Note: the PDK is modified. The flow below ran on IHP SG13G2 with a modified .lib file, in which the cells' delays, pin capacitances and power were randomly rescaled. The results are therefore not those of the original IHP SG13G2. The other PDK files (.lef, .gds, wire RC) are unchanged.

--- src/rtl/simple_ram_arbiter.sv ---
// Two-requester arbiter and sequencer for the single-port simpleRAM word memory.
// Optional build macro SIMPLE_RAM_ARBITER_FIXED_PRIORITY_EN: requester 0 always wins ties (default round-robin).
module simple_ram_arbiter #(
  parameter int wordSize    = 8,
  parameter int addressSize = 32,
  parameter int addrWidth   = 5
) (
  input  logic                     clk,
  input  logic                     rst,
  input  logic [1:0]               req_valid,
  output logic [1:0]               req_ready,
  input  logic [1:0]               req_we,
  input  logic [2*addrWidth-1:0]   req_addr,
  input  logic [2*wordSize-1:0]    req_wdata,
  output logic [1:0]               rsp_valid,
  input  logic [1:0]               rsp_ready,
  output logic [wordSize-1:0]      rsp_rdata,
  output logic                     mem_we,
  output logic                     mem_re,
  output logic [addrWidth-1:0]     mem_addr,
  output logic [wordSize-1:0]      mem_wdata,
  input  logic [wordSize-1:0]      mem_rdata
);

  typedef enum logic [1:0] {IDLE, ACCESS, CAPTURE, RESP} state_e;

  localparam logic [31:0] depth = 32'(addressSize);

  state_e                 state_q, state_d;
  logic                   grant;
  logic                   handshake;
  logic                   gnt_q;
  logic                   we_q;
  logic                   weSel;
  logic [addrWidth-1:0]   addrSel;
  logic [addrWidth-1:0]   addrWrap;
  logic [wordSize-1:0]    wdataSel;
  logic                   mem_we_q, mem_re_q;
  logic [addrWidth-1:0]   mem_addr_q;
  logic [wordSize-1:0]    mem_wdata_q;
  logic [wordSize-1:0]    rsp_rdata_q;
`ifndef SIMPLE_RAM_ARBITER_FIXED_PRIORITY_EN
  logic                   last_grant_q;
`endif

  // A lone requester always wins; a tie goes to whoever was not served last.
  always_comb begin
    grant = 1'b0;
    if (req_valid == 2'b10) begin
      grant = 1'b1;
    end else if (req_valid == 2'b11) begin
`ifdef SIMPLE_RAM_ARBITER_FIXED_PRIORITY_EN
      grant = 1'b0;
`else
      grant = ~last_grant_q;
`endif
    end
  end

  always_comb begin
    weSel    = grant ? req_we[1] : req_we[0];
    addrSel  = grant ? req_addr[2*addrWidth-1:addrWidth] : req_addr[addrWidth-1:0];
    wdataSel = grant ? req_wdata[2*wordSize-1:wordSize] : req_wdata[wordSize-1:0];
    addrWrap = addrWidth'(32'(addrSel) % depth);
  end

  assign handshake = |(req_ready & req_valid);

  always_ff @(posedge clk or posedge rst) begin
    if (rst) begin
      state_q <= IDLE;
    end else begin
      state_q <= state_d;
    end
  end

  always_comb begin
    state_d = state_q;
    case (state_q)
      IDLE:    if (handshake) state_d = ACCESS;
      ACCESS:  state_d = we_q ? IDLE : CAPTURE;
      CAPTURE: state_d = RESP;
      RESP:    if (rsp_ready[gnt_q]) state_d = IDLE;
      default: state_d = IDLE;
    endcase
  end

  // Ready is gated by rst so nothing looks accepted while reset is held.
  always_comb begin
    req_ready = 2'b00;
    rsp_valid = 2'b00;
    if (!rst) begin
      case (state_q)
        IDLE:    if (|req_valid) req_ready[grant] = 1'b1;
        RESP:    rsp_valid[gnt_q] = 1'b1;
        default: ;
      endcase
    end
  end

  always_ff @(posedge clk or posedge rst) begin
    if (rst) begin
      gnt_q       <= 1'b0;
      we_q        <= 1'b0;
      mem_we_q    <= 1'b0;
      mem_re_q    <= 1'b0;
      mem_addr_q  <= '0;
      mem_wdata_q <= '0;
      rsp_rdata_q <= '0;
    end else begin
      mem_we_q <= 1'b0;
      mem_re_q <= 1'b0;
      if (handshake) begin
        gnt_q       <= grant;
        we_q        <= weSel;
        mem_we_q    <= weSel;
        mem_re_q    <= ~weSel;
        mem_addr_q  <= addrWrap;
        mem_wdata_q <= wdataSel;
      end
      if (state_q == CAPTURE) begin
        rsp_rdata_q <= mem_rdata;
      end
    end
  end

`ifndef SIMPLE_RAM_ARBITER_FIXED_PRIORITY_EN
  // Reset to 1 so requester 0 takes the first tie.
  always_ff @(posedge clk or posedge rst) begin
    if (rst) begin
      last_grant_q <= 1'b1;
    end else if (handshake) begin
      last_grant_q <= grant;
    end
  end
`endif

  assign mem_we    = mem_we_q;
  assign mem_re    = mem_re_q;
  assign mem_addr  = mem_addr_q;
  assign mem_wdata = mem_wdata_q;
  assign rsp_rdata = rsp_rdata_q;

endmodule
--- config.mk ---
export PLATFORM = ihp-sg13g2
export DESIGN_NAME = simple_ram_arbiter
export DESIGN_NICKNAME = d
export VERILOG_FILES = /design/src/rtl/simple_ram_arbiter.sv
export SDC_FILE = /design/constraint.sdc
export NUM_CORES = 1
export LEC_CHECK = 0
export BUFFER_PORTS_ARGS = -buffer_cell sg13g2_buf_2
export CORE_AREA = 24 24 105 128
export DETAILED_ROUTE_END_ITERATION = 10
export DIE_AREA = 0 0 129 152
export LIB_FILES = /design/modified/sg13g2_stdcell_typ_1p20V_25C.lib
export PLACE_DENSITY = 0.62
export REMOVE_ABC_BUFFERS = 1
export SLEW_MARGIN = 20
export SYNTH_ARGS = -nofsm -noshare
export SYNTH_HDL_FRONTEND = slang
export SYNTH_SLANG_ARGS = --single-unit
--- constraint.sdc ---
create_clock -name clk -period 0.8 [get_ports clk]
set_input_delay 0.04 -clock clk [delete_from_list [all_inputs] [get_ports clk]]
set_output_delay 0.04 -clock clk [all_outputs]
set_load 0.02 [all_outputs]
--- ihp-sg13g2_excerpts/config.mk ---
# From ihp-sg13g2/config.mk (excerpt)
# A value set with ?= is a default, which the design's own settings replace.
export DONT_USE_CELLS += \
sg13g2_lgcp_1 \
sg13g2_sighold \
sg13g2_slgcp_1 \
sg13g2_dfrbp_2
export IO_PLACER_V ?= Metal2
export IO_PLACER_H ?= Metal3
export CORE_MARGIN ?= 17.5
export PLACE_DENSITY ?= 0.65
export MIN_ROUTING_LAYER    ?= Metal2
export MAX_ROUTING_LAYER    ?= Metal5
--- ihp-sg13g2_excerpts/tech.lef ---
# From ihp-sg13g2/lef/sg13g2_tech.lef (excerpt)
LAYER Metal1
  TYPE ROUTING ;
  DIRECTION HORIZONTAL ;
  PITCH 0.42 ;
  WIDTH 0.16 ;
END Metal1
LAYER Metal2
  TYPE ROUTING ;
  DIRECTION VERTICAL ;
  PITCH 0.48 ;
  WIDTH 0.20 ;
END Metal2
LAYER Metal3
  TYPE ROUTING ;
  DIRECTION HORIZONTAL ;
  PITCH 0.42 ;
  WIDTH 0.20 ;
END Metal3
LAYER Metal4
  TYPE ROUTING ;
  DIRECTION VERTICAL ;
  PITCH 0.48 ;
  WIDTH 0.20 ;
END Metal4
LAYER Metal5
  TYPE ROUTING ;
  DIRECTION HORIZONTAL ;
  PITCH 0.42 ;
  WIDTH 0.20 ;
END Metal5
# From ihp-sg13g2/lef/sg13g2_stdcell.lef (excerpt)
SITE CoreSite
  CLASS CORE ;
  SIZE 0.48 BY 3.78 ;
END CoreSite
--- ihp-sg13g2_excerpts/setRC.tcl ---
# From ihp-sg13g2/setRC.tcl (excerpt)
# kohm/um and pF/um, for estimates until the routed wires are extracted.
set_layer_rc -layer Metal2 -resistance 2.53519E-03 -capacitance 1.69121E-04
set_layer_rc -layer Metal3 -resistance 1.54329E-03 -capacitance 1.82832E-04
set_layer_rc -layer Metal4 -resistance 6.31424E-04 -capacitance 1.66454E-04
set_layer_rc -layer Metal5 -resistance 6.84051E-04 -capacitance 8.57431E-05
set_wire_rc -signal -resistance 2.07259E-03 -capacitance 1.73072E-04
set_wire_rc -clock -resistance 2.48603E-03 -capacitance 1.44812E-04
--- ihp-sg13g2_excerpts/modified/cells.lib ---
/* modified .lib: these are not the original PDK's values */
/* An excerpt, not the whole library; the values are the modified ones that the flow read. Cells:
   for some kinds of gate, the type with the most total area after synthesis of run 1. It also
   covers part of the worst setup path after synthesis of run 1. Delay tables are given for some
   arcs of that path, cut to the rows and columns near its slews and loads. Of an arc's conditions,
   only those that set its delay on the path are kept. Further tables are examples, with their first
   few index points only. Other cells, attributes and tables are omitted. */
/* /design/modified/sg13g2_stdcell_typ_1p20V_25C.lib (modified) */
library (sg13g2_stdcell_typ_1p20V_25C) {
  delay_model : table_lookup;
  capacitive_load_unit (1,pf);
  leakage_power_unit : "1pW";
  time_unit : "1ns";
  voltage_unit : "1V";
  nom_voltage : 1.2;
  power_lut_template (POWER_7x7ds1) {
    variable_1 : input_transition_time;
    variable_2 : total_output_net_capacitance;
  }
  lu_table_template (TIMING_DELAY_7x7ds1) {
    variable_1 : input_net_transition;
    variable_2 : total_output_net_capacitance;
  }
  power_lut_template (passive_POWER_7x1ds1) {
    variable_1 : input_transition_time;
  }
  cell (sg13g2_a21o_1) {
    area : 12.7008;
    pin (X) {
      direction : "output";
      function : "((A1*A2)+B1)";
      timing () {
        related_pin : "A2";
        timing_sense : positive_unate;
        timing_type : combinational;
        when : "!B1";
        cell_fall (TIMING_DELAY_7x7ds1) {
          index_1 ("0.0186, 0.0966");
          index_2 ("0.001, 0.0234");
          values ( \
            "0.0884866, 0.145229", \
            "0.115988, 0.173309" \
          );
        }
      }
    }
    pin (A1) {
      direction : "input";
      capacitance : 0.00217406;
      rise_capacitance : 0.00216798;
      fall_capacitance : 0.00218015;
    }
    pin (A2) {
      direction : "input";
      capacitance : 0.00224587;
      rise_capacitance : 0.00228111;
      fall_capacitance : 0.00221062;
    }
    pin (B1) {
      direction : "input";
      capacitance : 0.0021053;
      rise_capacitance : 0.00215677;
      fall_capacitance : 0.00205385;
    }
  }
  cell (sg13g2_a22oi_1) {
    area : 10.8486;
    cell_leakage_power : 99.9828;
    pin (Y) {
      direction : "output";
      function : "!((A1*A2)+(B1*B2))";
      internal_power () {
        related_pin : "B2";
        rise_power (POWER_7x7ds1) {
          index_1 ("0.0186, 0.0966");
          index_2 ("0.001, 0.0234");
          values ( \
            "0.00340853, 0.00373039", \
            "0.00305973, 0.00343255" \
          );
        }
      }
    }
    pin (A1) {
      direction : "input";
      capacitance : 0.00248289;
      rise_capacitance : 0.00246446;
      fall_capacitance : 0.00250132;
    }
    pin (A2) {
      direction : "input";
      capacitance : 0.00247655;
      rise_capacitance : 0.00251765;
      fall_capacitance : 0.00243546;
    }
    pin (B1) {
      direction : "input";
      capacitance : 0.0024303;
      rise_capacitance : 0.00254004;
      fall_capacitance : 0.00232056;
    }
    pin (B2) {
      direction : "input";
      capacitance : 0.00241231;
      rise_capacitance : 0.00246303;
      fall_capacitance : 0.0023616;
    }
  }
  cell (sg13g2_and3_1) {
    area : 12.7008;
    cell_leakage_power : 121.729;
    pin (X) {
      direction : "output";
      function : "(A*B*C)";
      timing () {
        related_pin : "A";
        timing_sense : positive_unate;
        timing_type : combinational;
        cell_rise (TIMING_DELAY_7x7ds1) {
          index_1 ("0.0186, 0.0966");
          index_2 ("0.001, 0.0234");
          values ( \
            "0.0665263, 0.122476", \
            "0.090058, 0.146385" \
          );
        }
      }
    }
    pin (A) {
      direction : "input";
      capacitance : 0.00240893;
      rise_capacitance : 0.00240217;
      fall_capacitance : 0.00241569;
    }
    pin (B) {
      direction : "input";
      capacitance : 0.00238869;
      rise_capacitance : 0.0024287;
      fall_capacitance : 0.00234868;
    }
    pin (C) {
      direction : "input";
      capacitance : 0.00239636;
      rise_capacitance : 0.00244778;
      fall_capacitance : 0.00234493;
    }
  }
  cell (sg13g2_buf_16) {
    area : 45.36;
    pin (X) {
      direction : "output";
      function : "A";
      timing () {
        related_pin : "A";
        timing_sense : positive_unate;
        timing_type : combinational;
        cell_fall (TIMING_DELAY_7x7ds1) {
          index_1 ("0.0186, 0.0966");
          index_2 ("0.001, 0.3744");
          values ( \
            "0.0555482, 0.114013", \
            "0.0881382, 0.147741" \
          );
        }
      }
    }
    pin (A) {
      direction : "input";
      capacitance : 0.0144924;
      rise_capacitance : 0.0147354;
      fall_capacitance : 0.0142494;
    }
  }
  cell (sg13g2_buf_8) {
    area : 23.5872;
    cell_leakage_power : 270.149;
    pin (X) {
      direction : "output";
      function : "A";
    }
    pin (A) {
      direction : "input";
      capacitance : 0.00728091;
      rise_capacitance : 0.00740252;
      fall_capacitance : 0.00715931;
    }
  }
  cell (sg13g2_dfrbpq_1) {
    area : 48.9888;
    cell_leakage_power : 296.099;
    pin (Q) {
      direction : "output";
      function : "IQ";
      timing () {
        related_pin : "CLK";
        timing_sense : non_unate;
        timing_type : rising_edge;
        cell_fall (TIMING_DELAY_7x7ds1) {
          index_1 ("0.0186, 0.0966, 0.174");
          index_2 ("0.001, 0.0234, 0.039");
          values ( \
            "0.165085, 0.223756, 0.260792", \
            "0.205327, 0.264133, 0.301315", \
            "0.232379, 0.291154, 0.328296" \
          );
        }
      }
    }
    pin (CLK) {
      direction : "input";
      capacitance : 0.00204956;
      rise_capacitance : 0.00219732;
      fall_capacitance : 0.00187718;
      internal_power () {
        rise_power (passive_POWER_7x1ds1) {
          index_1 ("0.0186, 0.0966, 0.174");
          values ( \
            "0.00894791, 0.00863501, 0.00865639" \
          );
        }
      }
    }
    pin (D) {
      direction : "input";
      capacitance : 0.00105052;
      rise_capacitance : 0.00104305;
      fall_capacitance : 0.00105799;
    }
    pin (RESET_B) {
      direction : "input";
      capacitance : 0.00376413;
      rise_capacitance : 0.00377148;
      fall_capacitance : 0.003758;
    }
    ff (IQ,IQN) {
      clear : "RESET_B'";
      clocked_on : "CLK";
      next_state : "D";
    }
  }
  cell (sg13g2_inv_1) {
    area : 5.4432;
    cell_leakage_power : 42.8422;
    pin (Y) {
      direction : "output";
      function : "!(A)";
      timing () {
        related_pin : "A";
        timing_sense : negative_unate;
        timing_type : combinational;
        cell_rise (TIMING_DELAY_7x7ds1) {
          index_1 ("0.0186, 0.0966");
          index_2 ("0.001, 0.0234, 0.039");
          values ( \
            "0.0183026, 0.0755582, 0.114042", \
            "0.0354517, 0.113367, 0.153384" \
          );
        }
      }
    }
    pin (A) {
      direction : "input";
      capacitance : 0.00246601;
      rise_capacitance : 0.00251051;
      fall_capacitance : 0.00242151;
    }
  }
  cell (sg13g2_mux2_1) {
    area : 18.144;
    cell_leakage_power : 115.779;
    pin (X) {
      direction : "output";
      function : "(!S*A0)+(S*A1)";
      timing () {
        related_pin : "A0";
        timing_sense : positive_unate;
        timing_type : combinational;
        cell_rise (TIMING_DELAY_7x7ds1) {
          index_1 ("0.0186, 0.0966");
          index_2 ("0.001, 0.0234");
          values ( \
            "0.0676534, 0.128128", \
            "0.0980647, 0.158824" \
          );
        }
      }
      internal_power () {
        related_pin : "S";
        rise_power (POWER_7x7ds1) {
          index_1 ("0.0186, 0.0966");
          index_2 ("0.001, 0.0234");
          values ( \
            "0.0108014, 0.0112543", \
            "0.0106927, 0.0111226" \
          );
        }
      }
    }
    pin (A0) {
      direction : "input";
      capacitance : 0.00219663;
      rise_capacitance : 0.00223018;
      fall_capacitance : 0.00216308;
    }
    pin (A1) {
      direction : "input";
      capacitance : 0.00227884;
      rise_capacitance : 0.00231225;
      fall_capacitance : 0.00224543;
    }
    pin (S) {
      direction : "input";
      capacitance : 0.00398974;
      rise_capacitance : 0.00402631;
      fall_capacitance : 0.00395318;
    }
  }
  cell (sg13g2_nand2_1) {
    area : 7.2576;
    cell_leakage_power : 54.4346;
    pin (Y) {
      direction : "output";
      function : "!(A*B)";
      timing () {
        related_pin : "A";
        timing_sense : negative_unate;
        timing_type : combinational;
        cell_rise (TIMING_DELAY_7x7ds1) {
          index_1 ("0.0186, 0.0966");
          index_2 ("0.001, 0.0234");
          values ( \
            "0.0240811, 0.0920719", \
            "0.0463279, 0.137284" \
          );
        }
      }
    }
    pin (A) {
      direction : "input";
      capacitance : 0.00256848;
      rise_capacitance : 0.0026056;
      fall_capacitance : 0.00253136;
    }
    pin (B) {
      direction : "input";
      capacitance : 0.00265053;
      rise_capacitance : 0.00275547;
      fall_capacitance : 0.00254558;
    }
  }
  cell (sg13g2_nor3_1) {
    area : 9.072;
    cell_leakage_power : 53.2471;
    pin (Y) {
      direction : "output";
      function : "!(A+B+C)";
    }
    pin (A) {
      direction : "input";
      capacitance : 0.00240878;
      rise_capacitance : 0.0023761;
      fall_capacitance : 0.00244146;
    }
    pin (B) {
      direction : "input";
      capacitance : 0.00241781;
      rise_capacitance : 0.00241012;
      fall_capacitance : 0.0024255;
    }
    pin (C) {
      direction : "input";
      capacitance : 0.00231901;
      rise_capacitance : 0.00238094;
      fall_capacitance : 0.00225707;
    }
  }
  cell (sg13g2_nor3_2) {
    area : 16.3296;
    pin (Y) {
      direction : "output";
      function : "!(A+B+C)";
      timing () {
        related_pin : "B";
        timing_sense : negative_unate;
        timing_type : combinational;
        cell_rise (TIMING_DELAY_7x7ds1) {
          index_1 ("0.0186, 0.0966");
          index_2 ("0.001, 0.0468");
          values ( \
            "0.0427004, 0.177801", \
            "0.0589008, 0.197002" \
          );
        }
      }
    }
    pin (A) {
      direction : "input";
      capacitance : 0.00460775;
      rise_capacitance : 0.00455513;
      fall_capacitance : 0.00466038;
    }
    pin (B) {
      direction : "input";
      capacitance : 0.00460144;
      rise_capacitance : 0.00460012;
      fall_capacitance : 0.00460275;
    }
    pin (C) {
      direction : "input";
      capacitance : 0.00445748;
      rise_capacitance : 0.00459452;
      fall_capacitance : 0.00432043;
    }
  }
  cell (sg13g2_o21ai_1) {
    area : 9.072;
    cell_leakage_power : 84.8488;
    pin (Y) {
      direction : "output";
      function : "!((A1+A2)*B1)";
      timing () {
        related_pin : "B1";
        timing_sense : negative_unate;
        timing_type : combinational;
        when : "(!A1 * A2)";
        cell_fall (TIMING_DELAY_7x7ds1) {
          index_1 ("0.0966, 0.174");
          index_2 ("0.001, 0.0234");
          values ( \
            "0.0374627, 0.120381", \
            "0.0455202, 0.14502" \
          );
        }
      }
    }
    pin (A1) {
      direction : "input";
      capacitance : 0.00256238;
      rise_capacitance : 0.00263278;
      fall_capacitance : 0.00249198;
    }
    pin (A2) {
      direction : "input";
      capacitance : 0.00253886;
      rise_capacitance : 0.00268093;
      fall_capacitance : 0.00239678;
    }
    pin (B1) {
      direction : "input";
      capacitance : 0.00243932;
      rise_capacitance : 0.00250771;
      fall_capacitance : 0.00237093;
    }
  }
}
The following results are with the modified .lib, not the original.
---- Cells and area after synthesis of run 1, for the excerpt's cell types ----
cells by type
  cell type         count  total area (µm²)
  dfrbpq_1          28     1371.7
  mux2_1            8      145.2
  a22oi_1           13     141.0
  nand2_1           18     130.6
  o21ai_1           10     90.7
  inv_1             10     54.4
  buf_8             2      47.2
  buf_16            1      45.4
  a21o_1            2      25.4
  and3_1            2      25.4
  nor3_1            2      18.1
  nor3_2            1      16.3
  other types (11)  23     241.3
  total             120    2352.8

---- Slew, load and delay along the worst setup path after synthesis of run 1 ----
OpenSTA, ideal clock, no wires.
start of the path
  kind .................................... register -> register
  launch clock arrival .................... 0.0000 ns
arc by arc
  cell type  pins      transitions   slew at the input (ns)  fanout  load capacitance (pF)  cell delay (ns)  output arrival (ns)
  dfrbpq_1   CLK -> Q  rise -> fall  0.0000                  6       0.0168                 0.1970           0.1970
  nor3_2     B -> Y    fall -> rise  0.0641                  9       0.0221                 0.1153           0.3123
  o21ai_1    B1 -> Y   rise -> fall  0.1151                  1       0.0030                 0.0472           0.3595
  buf_4      A -> X    fall -> fall  0.0347                  7       0.0295                 0.0792           0.4387
  buf_16     A -> X    fall -> fall  0.0331                  10      0.0240                 0.0652           0.5039
  a21o_1     A2 -> X   fall -> fall  0.0185                  1       0.0011                 0.0886           0.5925
end of the path
  data arrival time ....................... 0.5925 ns
  data required time ...................... 0.6743 ns
  slack ................................... 0.0817 ns

The following results are with the modified .lib, not the original.
==> metrics.txt, run 1 <==
status complete, no violations; worst min path class primary input to flop; Routed Metal3 length 2940 um; layout cell share with drive strength beyond 1 about two fifths; antenna violations before repair 0; worst reg-to-reg setup slack 0.05 ns; max cap viols 0; Die Outline Area 19610 um^2; remaining global-route overflow 0; post-synthesis instance total 120; number of port buffers 68; H-tree levels 2; Final period util 94.00%; Data arrival, critical path 0.79 ns; CTS tree done; number of tap instances 0; Post-DP HPWL 4988 um; Worst-path clk slew 0.04 ns; total routing usage reported by global routing 4.005%; WP data required 0.84 ns; class of the most critical setup path flop to flop; total vias in the final route 1116; mean post-synth cell area a little under 20 um^2; sequential area share after synthesis 58.30%; maximum clock skew at final layout roughly 0.0032 ns; library cell with the largest summed area after synthesis dfrbpq_1; register bit count reported by yosys 28; most common cell after layout, fill and taps aside buf_2; initial cell density of the core 29.69%; width of the die 129 um; CTS Buf Count 5; Post-Syn Area roughly 2400 um^2; final net count around 250; Routed Wire Length 5889 um; measured slew at the worst slew-check pin 0.1410 ns; beginning of the critical path last_grant_q$_DFFE_PP1P_; wire length on Metal2 2871 um; worst-case reg-to-reg path depth 5; count of final max-slew check failures 0; VDD IR max just over 0.02 V; Yosys top cell area share approximately three fifths; number of I/O pins 69; detailed router's first-iteration violation count 42; via count of the first global-routing pass 1220; number of inserted diodes 0; top achievable clock speed 1330 MHz; number of standard-cell rows in the floorplan 26; routed length on Metal4 78 um; worst flop-to-flop path endpoint mem_addr[1]$_DFFE_PP0P_; critical path launch point type flop; area overhead of the layout relative to synthesis 31.84%; Chip Height 152 um; startpoint of the worst register-to-register path last_grant_q$_DFFE_PP1P_; DRC violations left 0; static leakage power around 220 nW; type of destination of the critical path flop; max_slew headroom 94.38%; most frequent cells in the layout buf_2, dfrbpq_1, nand2_1; critical path endpoint mem_addr[1]$_DFFE_PP0P_; number of max-fanout violations in the final report 0; synth unique cells 23; top routing layer in use Metal4; power density of the placed cells 1438 nW/um^2; detailed-route vias per instance about 5.4; min cycle time layout 0.7520 ns; wire per inst 28.73 um; Num Clock Sinks 28; first-pass GRT wire length 8438 um; final hold viol count 0; RSZ-0062 raised after global routing no; clock latency on the worst-skew pair 0.16 ns; Final Util between 30% and 40%; setup TNS 0 ns; buffer cell driving the clock tree root buf_4; CTS Hold Buffers Added 0; cells taking the most area after synthesis dfrbpq_1, mux2_1, a22oi_1; largest buffer count on any clock path 2; final setup fails 0; largest net degree at the start of global routing 9; routability-driven placement congestion ratio 0.5359; number of warnings issued by yosys 1; antenna violation net count after detailed routing 0; count of TritonRoute iterations in the first routing pass 4; placeable core region 7925 um^2; Critical Path Fanout Max 6
worst min-delay path by stage:
stage                     cells past startpoint  startpoint          endpoint
after CTS                                     3   req_we[1]  mem_we$_DFF_PP0_
final                                         3   req_we[1]  mem_we$_DFF_PP0_
after global routing                          3   req_we[1]  mem_we$_DFF_PP0_
after detailed placement                      3   req_we[1]  mem_we$_DFF_PP0_
after global placement                        3   req_we[1]  mem_we$_DFF_PP0_
after floorplan                               1         rst      rsp_valid[0]
synth_stat cells:
master,instances
a21o_1,2
a21oi_1,4
a22oi_1,13
and2_1,1
and3_1,2
buf_1,1
buf_16,1
buf_2,1
buf_4,1
buf_8,2
dfrbpq_1,28
inv_1,10
mux2_1,8
nand2_1,18
nand2_2,1
nand2b_1,2
nand3_1,2
nand3b_1,8
nor2_1,1
nor2b_1,1
nor3_1,2
nor3_2,1
o21ai_1,10
layer usage:
metal	vias up	global-route usage, %
Metal5	-	0
Metal3	14	7.223
Metal4	0	0
Metal1	614	-
Metal2	488	8.912
repair_timing:
| action | in CTS | in global routing |
|---|---|---|
| pin swaps | 0 | 2 |
| gates resized for setup | 2 | 8 |
| endpoints found under the setup margin | 1 | 14 |
| setup buffers | 0 | 0 |
cell families after synthesis:
logic type	share of synthesized area, %
flip-flops	58.30
buffers and inverters	7.557
multiplexers	6.169
AND/OR/NAND/NOR	15.50
AO/OA/AOI/OAI	12.47
report_power, final:
group | switching (mW) | total (mW) | internal (mW)
combinational | 0.857 | 1.65 | 0.795
sequential | 0.162 | 2.38 | 2.22
clock | 0.227 | 0.425 | 0.198
total | 1.25 | 4.46 | 3.21
worst max-delay path, cell delays in order, from the launching register on:
cell	delay, ns
dfrbpq_2	0.20
nand2b_2	0.12
and3_2	0.10
buf_2	0.08
a22oi_1	0.07
nand2_1	0.05
layout make-up:
type	instances	area [um^2]
Multi-Input combinational cell	76	812.9
Timing Repair Buffer	86	787.5
Fill cell	528	4823
Clock buffer	5	72.58
Sequential cell	28	1375
Inverter	10	54.43
metrics by stage:
| step | worst slack (ns) | power, mW | hold WS [ns] | std cells | cell area, um^2 |
|---|---|---|---|---|---|
| 6_report | 0.04797 | 4.460 | 0.04675 | 205 | 3103 |
| 5_1_grt | 0.001682 | 4.765 | 0.03128 | 205 | 3103 |
| 4_1_cts | 0.005863 | 4.503 | 0.03881 | 205 | 3077 |
| 3_5_place_dp | 0.04193 | 4.045 | 0.2123 | 200 | 2985 |
| 3_3_place_gp | 0.05697 | 4.013 | 0.2108 | 200 | 2985 |
| 2_1_floorplan | 0.04888 | 3.328 | 0.1188 | 114 | 2230 |
flip-flops by register name, indices dropped and copies added, names as in the netlist:
signal and cells:
mem_re 1, mem_we 1, mem_wdata 8, last_grant_q 1, we_q 1, rsp_rdata 8, state_q 2, gnt_q 1
mem_addr 5
No activity file was read; power rests on OpenSTA's default activity.
==> run 2: changes to the inputs <==
Settings changed: CORE_AREA 24 24 105 128 to 24 24 94 114, DIE_AREA 0 0 129 152 to 0 0 118 138, PLACE_DENSITY 0.62 to 0.77.
The following results are with the modified .lib, not the original.
==> run 2 against run 1 <==
  * Clock power shrank 2%
  * Sequential cell count is the same
  * Highest routed layer is now Metal5
  * First-iteration DRC count grew 29%
  * Power shrank 0.31%
  * Non-clock buffer count shrank 1
  * Combinational power is essentially flat
  * Largest cell class unchanged
  * Global-route usage grew 0.53 points
  * Hold slack gained 0.0037 ns
==> metrics.txt, run 2 (synthesized netlist as in run 1, its figures left out) <==
CTS Buf Count 5 (unchanged); status complete, no violations; Die Outline Area 16280 um^2 (-17%); measured slew at the worst slew-check pin 0.1771 ns (+0.03612 ns); Layout Cell Area excl Fill 3103 um^2 (unchanged); max_slew headroom 92.94% (-1.4 points); first-pass GRT wire length 7819 um (-7.3%); number of I/O pins 69 (unchanged); initial cell density of the core 38.89% (+9.2 points); number of max-fanout violations in the final report 0 (unchanged); largest buffer count on any clock path 2 (unchanged); remaining global-route overflow 0 (unchanged); final hold viol count 0 (unchanged); clock latency on the worst-skew pair 0.16 ns (about the same); maximum clock skew at final layout 0.002570 ns (-0.0005861 ns); count of final max-slew check failures 0 (unchanged); Slowest cell on crit path dfrbpq_1; most frequent cells in the layout buf_2, dfrbpq_1, nand2_1; Final Util 51.27% (+12 points); RSZ-0062 raised after global routing yes; Placed Area 2957 um^2 (-0.91%); buffer cell driving the clock tree root buf_4; detailed router's first-iteration violation count 54 (+29%); worst min path class primary input to flop; area overhead of the layout relative to synthesis 31.84% (unchanged); number of port buffers 68 (unchanged); most common cell after layout, fill and taps aside buf_2; static leakage power 139.0 nW (-38%); number of standard-cell rows in the floorplan 23 (-12%); final setup fails 0 (unchanged); worst stage delay on the critical path 0.19 ns (about the same); detailed-route vias per instance 5.319 (-2.3%); min cycle time layout 0.7580 ns (+0.005954 ns); ordered list of cells on the worst path nor3_2 > and3_1 > buf_4 > buf_8; final total power 4.446 mW (-0.31%); antenna violations before repair 0 (unchanged); Worst-path clk slew 0.04 ns (about the same); DRC violations left 0 (unchanged); layout cell share with drive strength beyond 1 40.20% (-1.8 points); Critical Path Fanout Max 6 (unchanged); type of destination of the critical path output port; largest net degree at the start of global routing 9 (unchanged); worst hold slack after final layout 0.05049 ns (+0.003732 ns); Final period util 94.75% (+0.74 points); final net count 248 (-0.40%); top achievable clock speed 1319 MHz (-0.79%); width of the die 118 um (-8.5%); placeable core region 6051 um^2 (-24%); critical path launch point type flop; antenna violation net count after detailed routing 0 (unchanged); total vias in the final route 1085 (-2.8%); total routing usage reported by global routing 4.539% (+0.53 points); Routed Wire Length 5587 um (-5.1%); number of inserted diodes 0 (unchanged); wire per inst 27.39 um (-4.7%); CTS tree done; Num Clock Sinks 28 (unchanged); Chip Height 138 um (-9.2%); class of the most critical setup path flop to output port; VDD IR max 0.009623 V (-53%); routability-driven placement congestion ratio 0.5709 (+6.5%); Post-DP HPWL 4652 um (-6.7%); number of tap instances 0 (unchanged); count of TritonRoute iterations in the first routing pass 4 (unchanged); H-tree levels 2 (unchanged); power density of the placed cells 1433 nW/um^2 (-0.31%); via count of the first global-routing pass 1115 (-8.6%); WP data required 0.76 ns (-0.08 ns); max cap viols 0 (unchanged); Data arrival, critical path 0.72 ns (-0.07 ns)
## run 2: repair_timing
action	4_1_cts	5_1_grt
endpoints found under the setup margin	2	8
hold buffers	0	0
pin swaps	1	3
setup buffers	0	3
cloned	0	0
resized for setup	2	5
## run 2: worst paths after layout
check	end	start	cells after the start	slack (ns)
hold reg to reg	we_q$_DFFE_PP0P_	we_q$_DFFE_PP0P_	2	0.29
setup / recovery	req_ready[0]	state_q[0]$_DFFE_PP0P_	4	0.04
min in group asynchronous	we_q$_DFFE_PP0P_	rst	2	0.22
hold / removal	rsp_rdata[2]$_DFFE_PP0P_	mem_rdata[2]	2	0.05
setup reg to reg	mem_addr[3]$_DFFE_PP0P_	last_grant_q$_DFFE_PP1P_	4	0.04
max in group asynchronous	rsp_rdata[2]$_DFFE_PP0P_	rst	3	0.38
## run 2: layer usage
layer   part of all wire [%]  wire length, um  up-vias  GRT usage [%]
Metal2                    50             2775      465          10.13
Metal4                  0.79               44        2              0
Metal5                  0.13                7        -              0
Metal3                    49             2760       10          8.196
Metal1                     -                -      608              -
## run 2: layout make-up
class                           instances  area [um^2]
Clock buffer                            5        72.58
Timing Repair Buffer                   85        798.3
Sequential cell                        28         1374
Inverter                               10        54.43
Multi-Input combinational cell         76        803.8
Fill cell                             369         2948
## run 2: where the power goes
part           internal (mW)  total [mW]  switching [mW]
registers               2.22        2.39           0.170
clock network          0.198       0.415           0.217
logic                  0.793        1.64           0.850
total                   3.21        4.45            1.24
## run 2: through the flow
step                worst slack, ns  std cells  TNS [ns]
floorplan                   0.04888        114         0
global placement            0.07078        196         0
detailed placement          0.04661        196         0
CTS                        0.002243        201         0
global route               -0.01795        204  -0.02183
finish                      0.04202        204         0
## run 2: worst max-delay path: cells and delay by family, from the launching register on
family        cells  cell delay [ns]
buf+inv           2             0.17
flops             1             0.19
simple gates      2             0.20
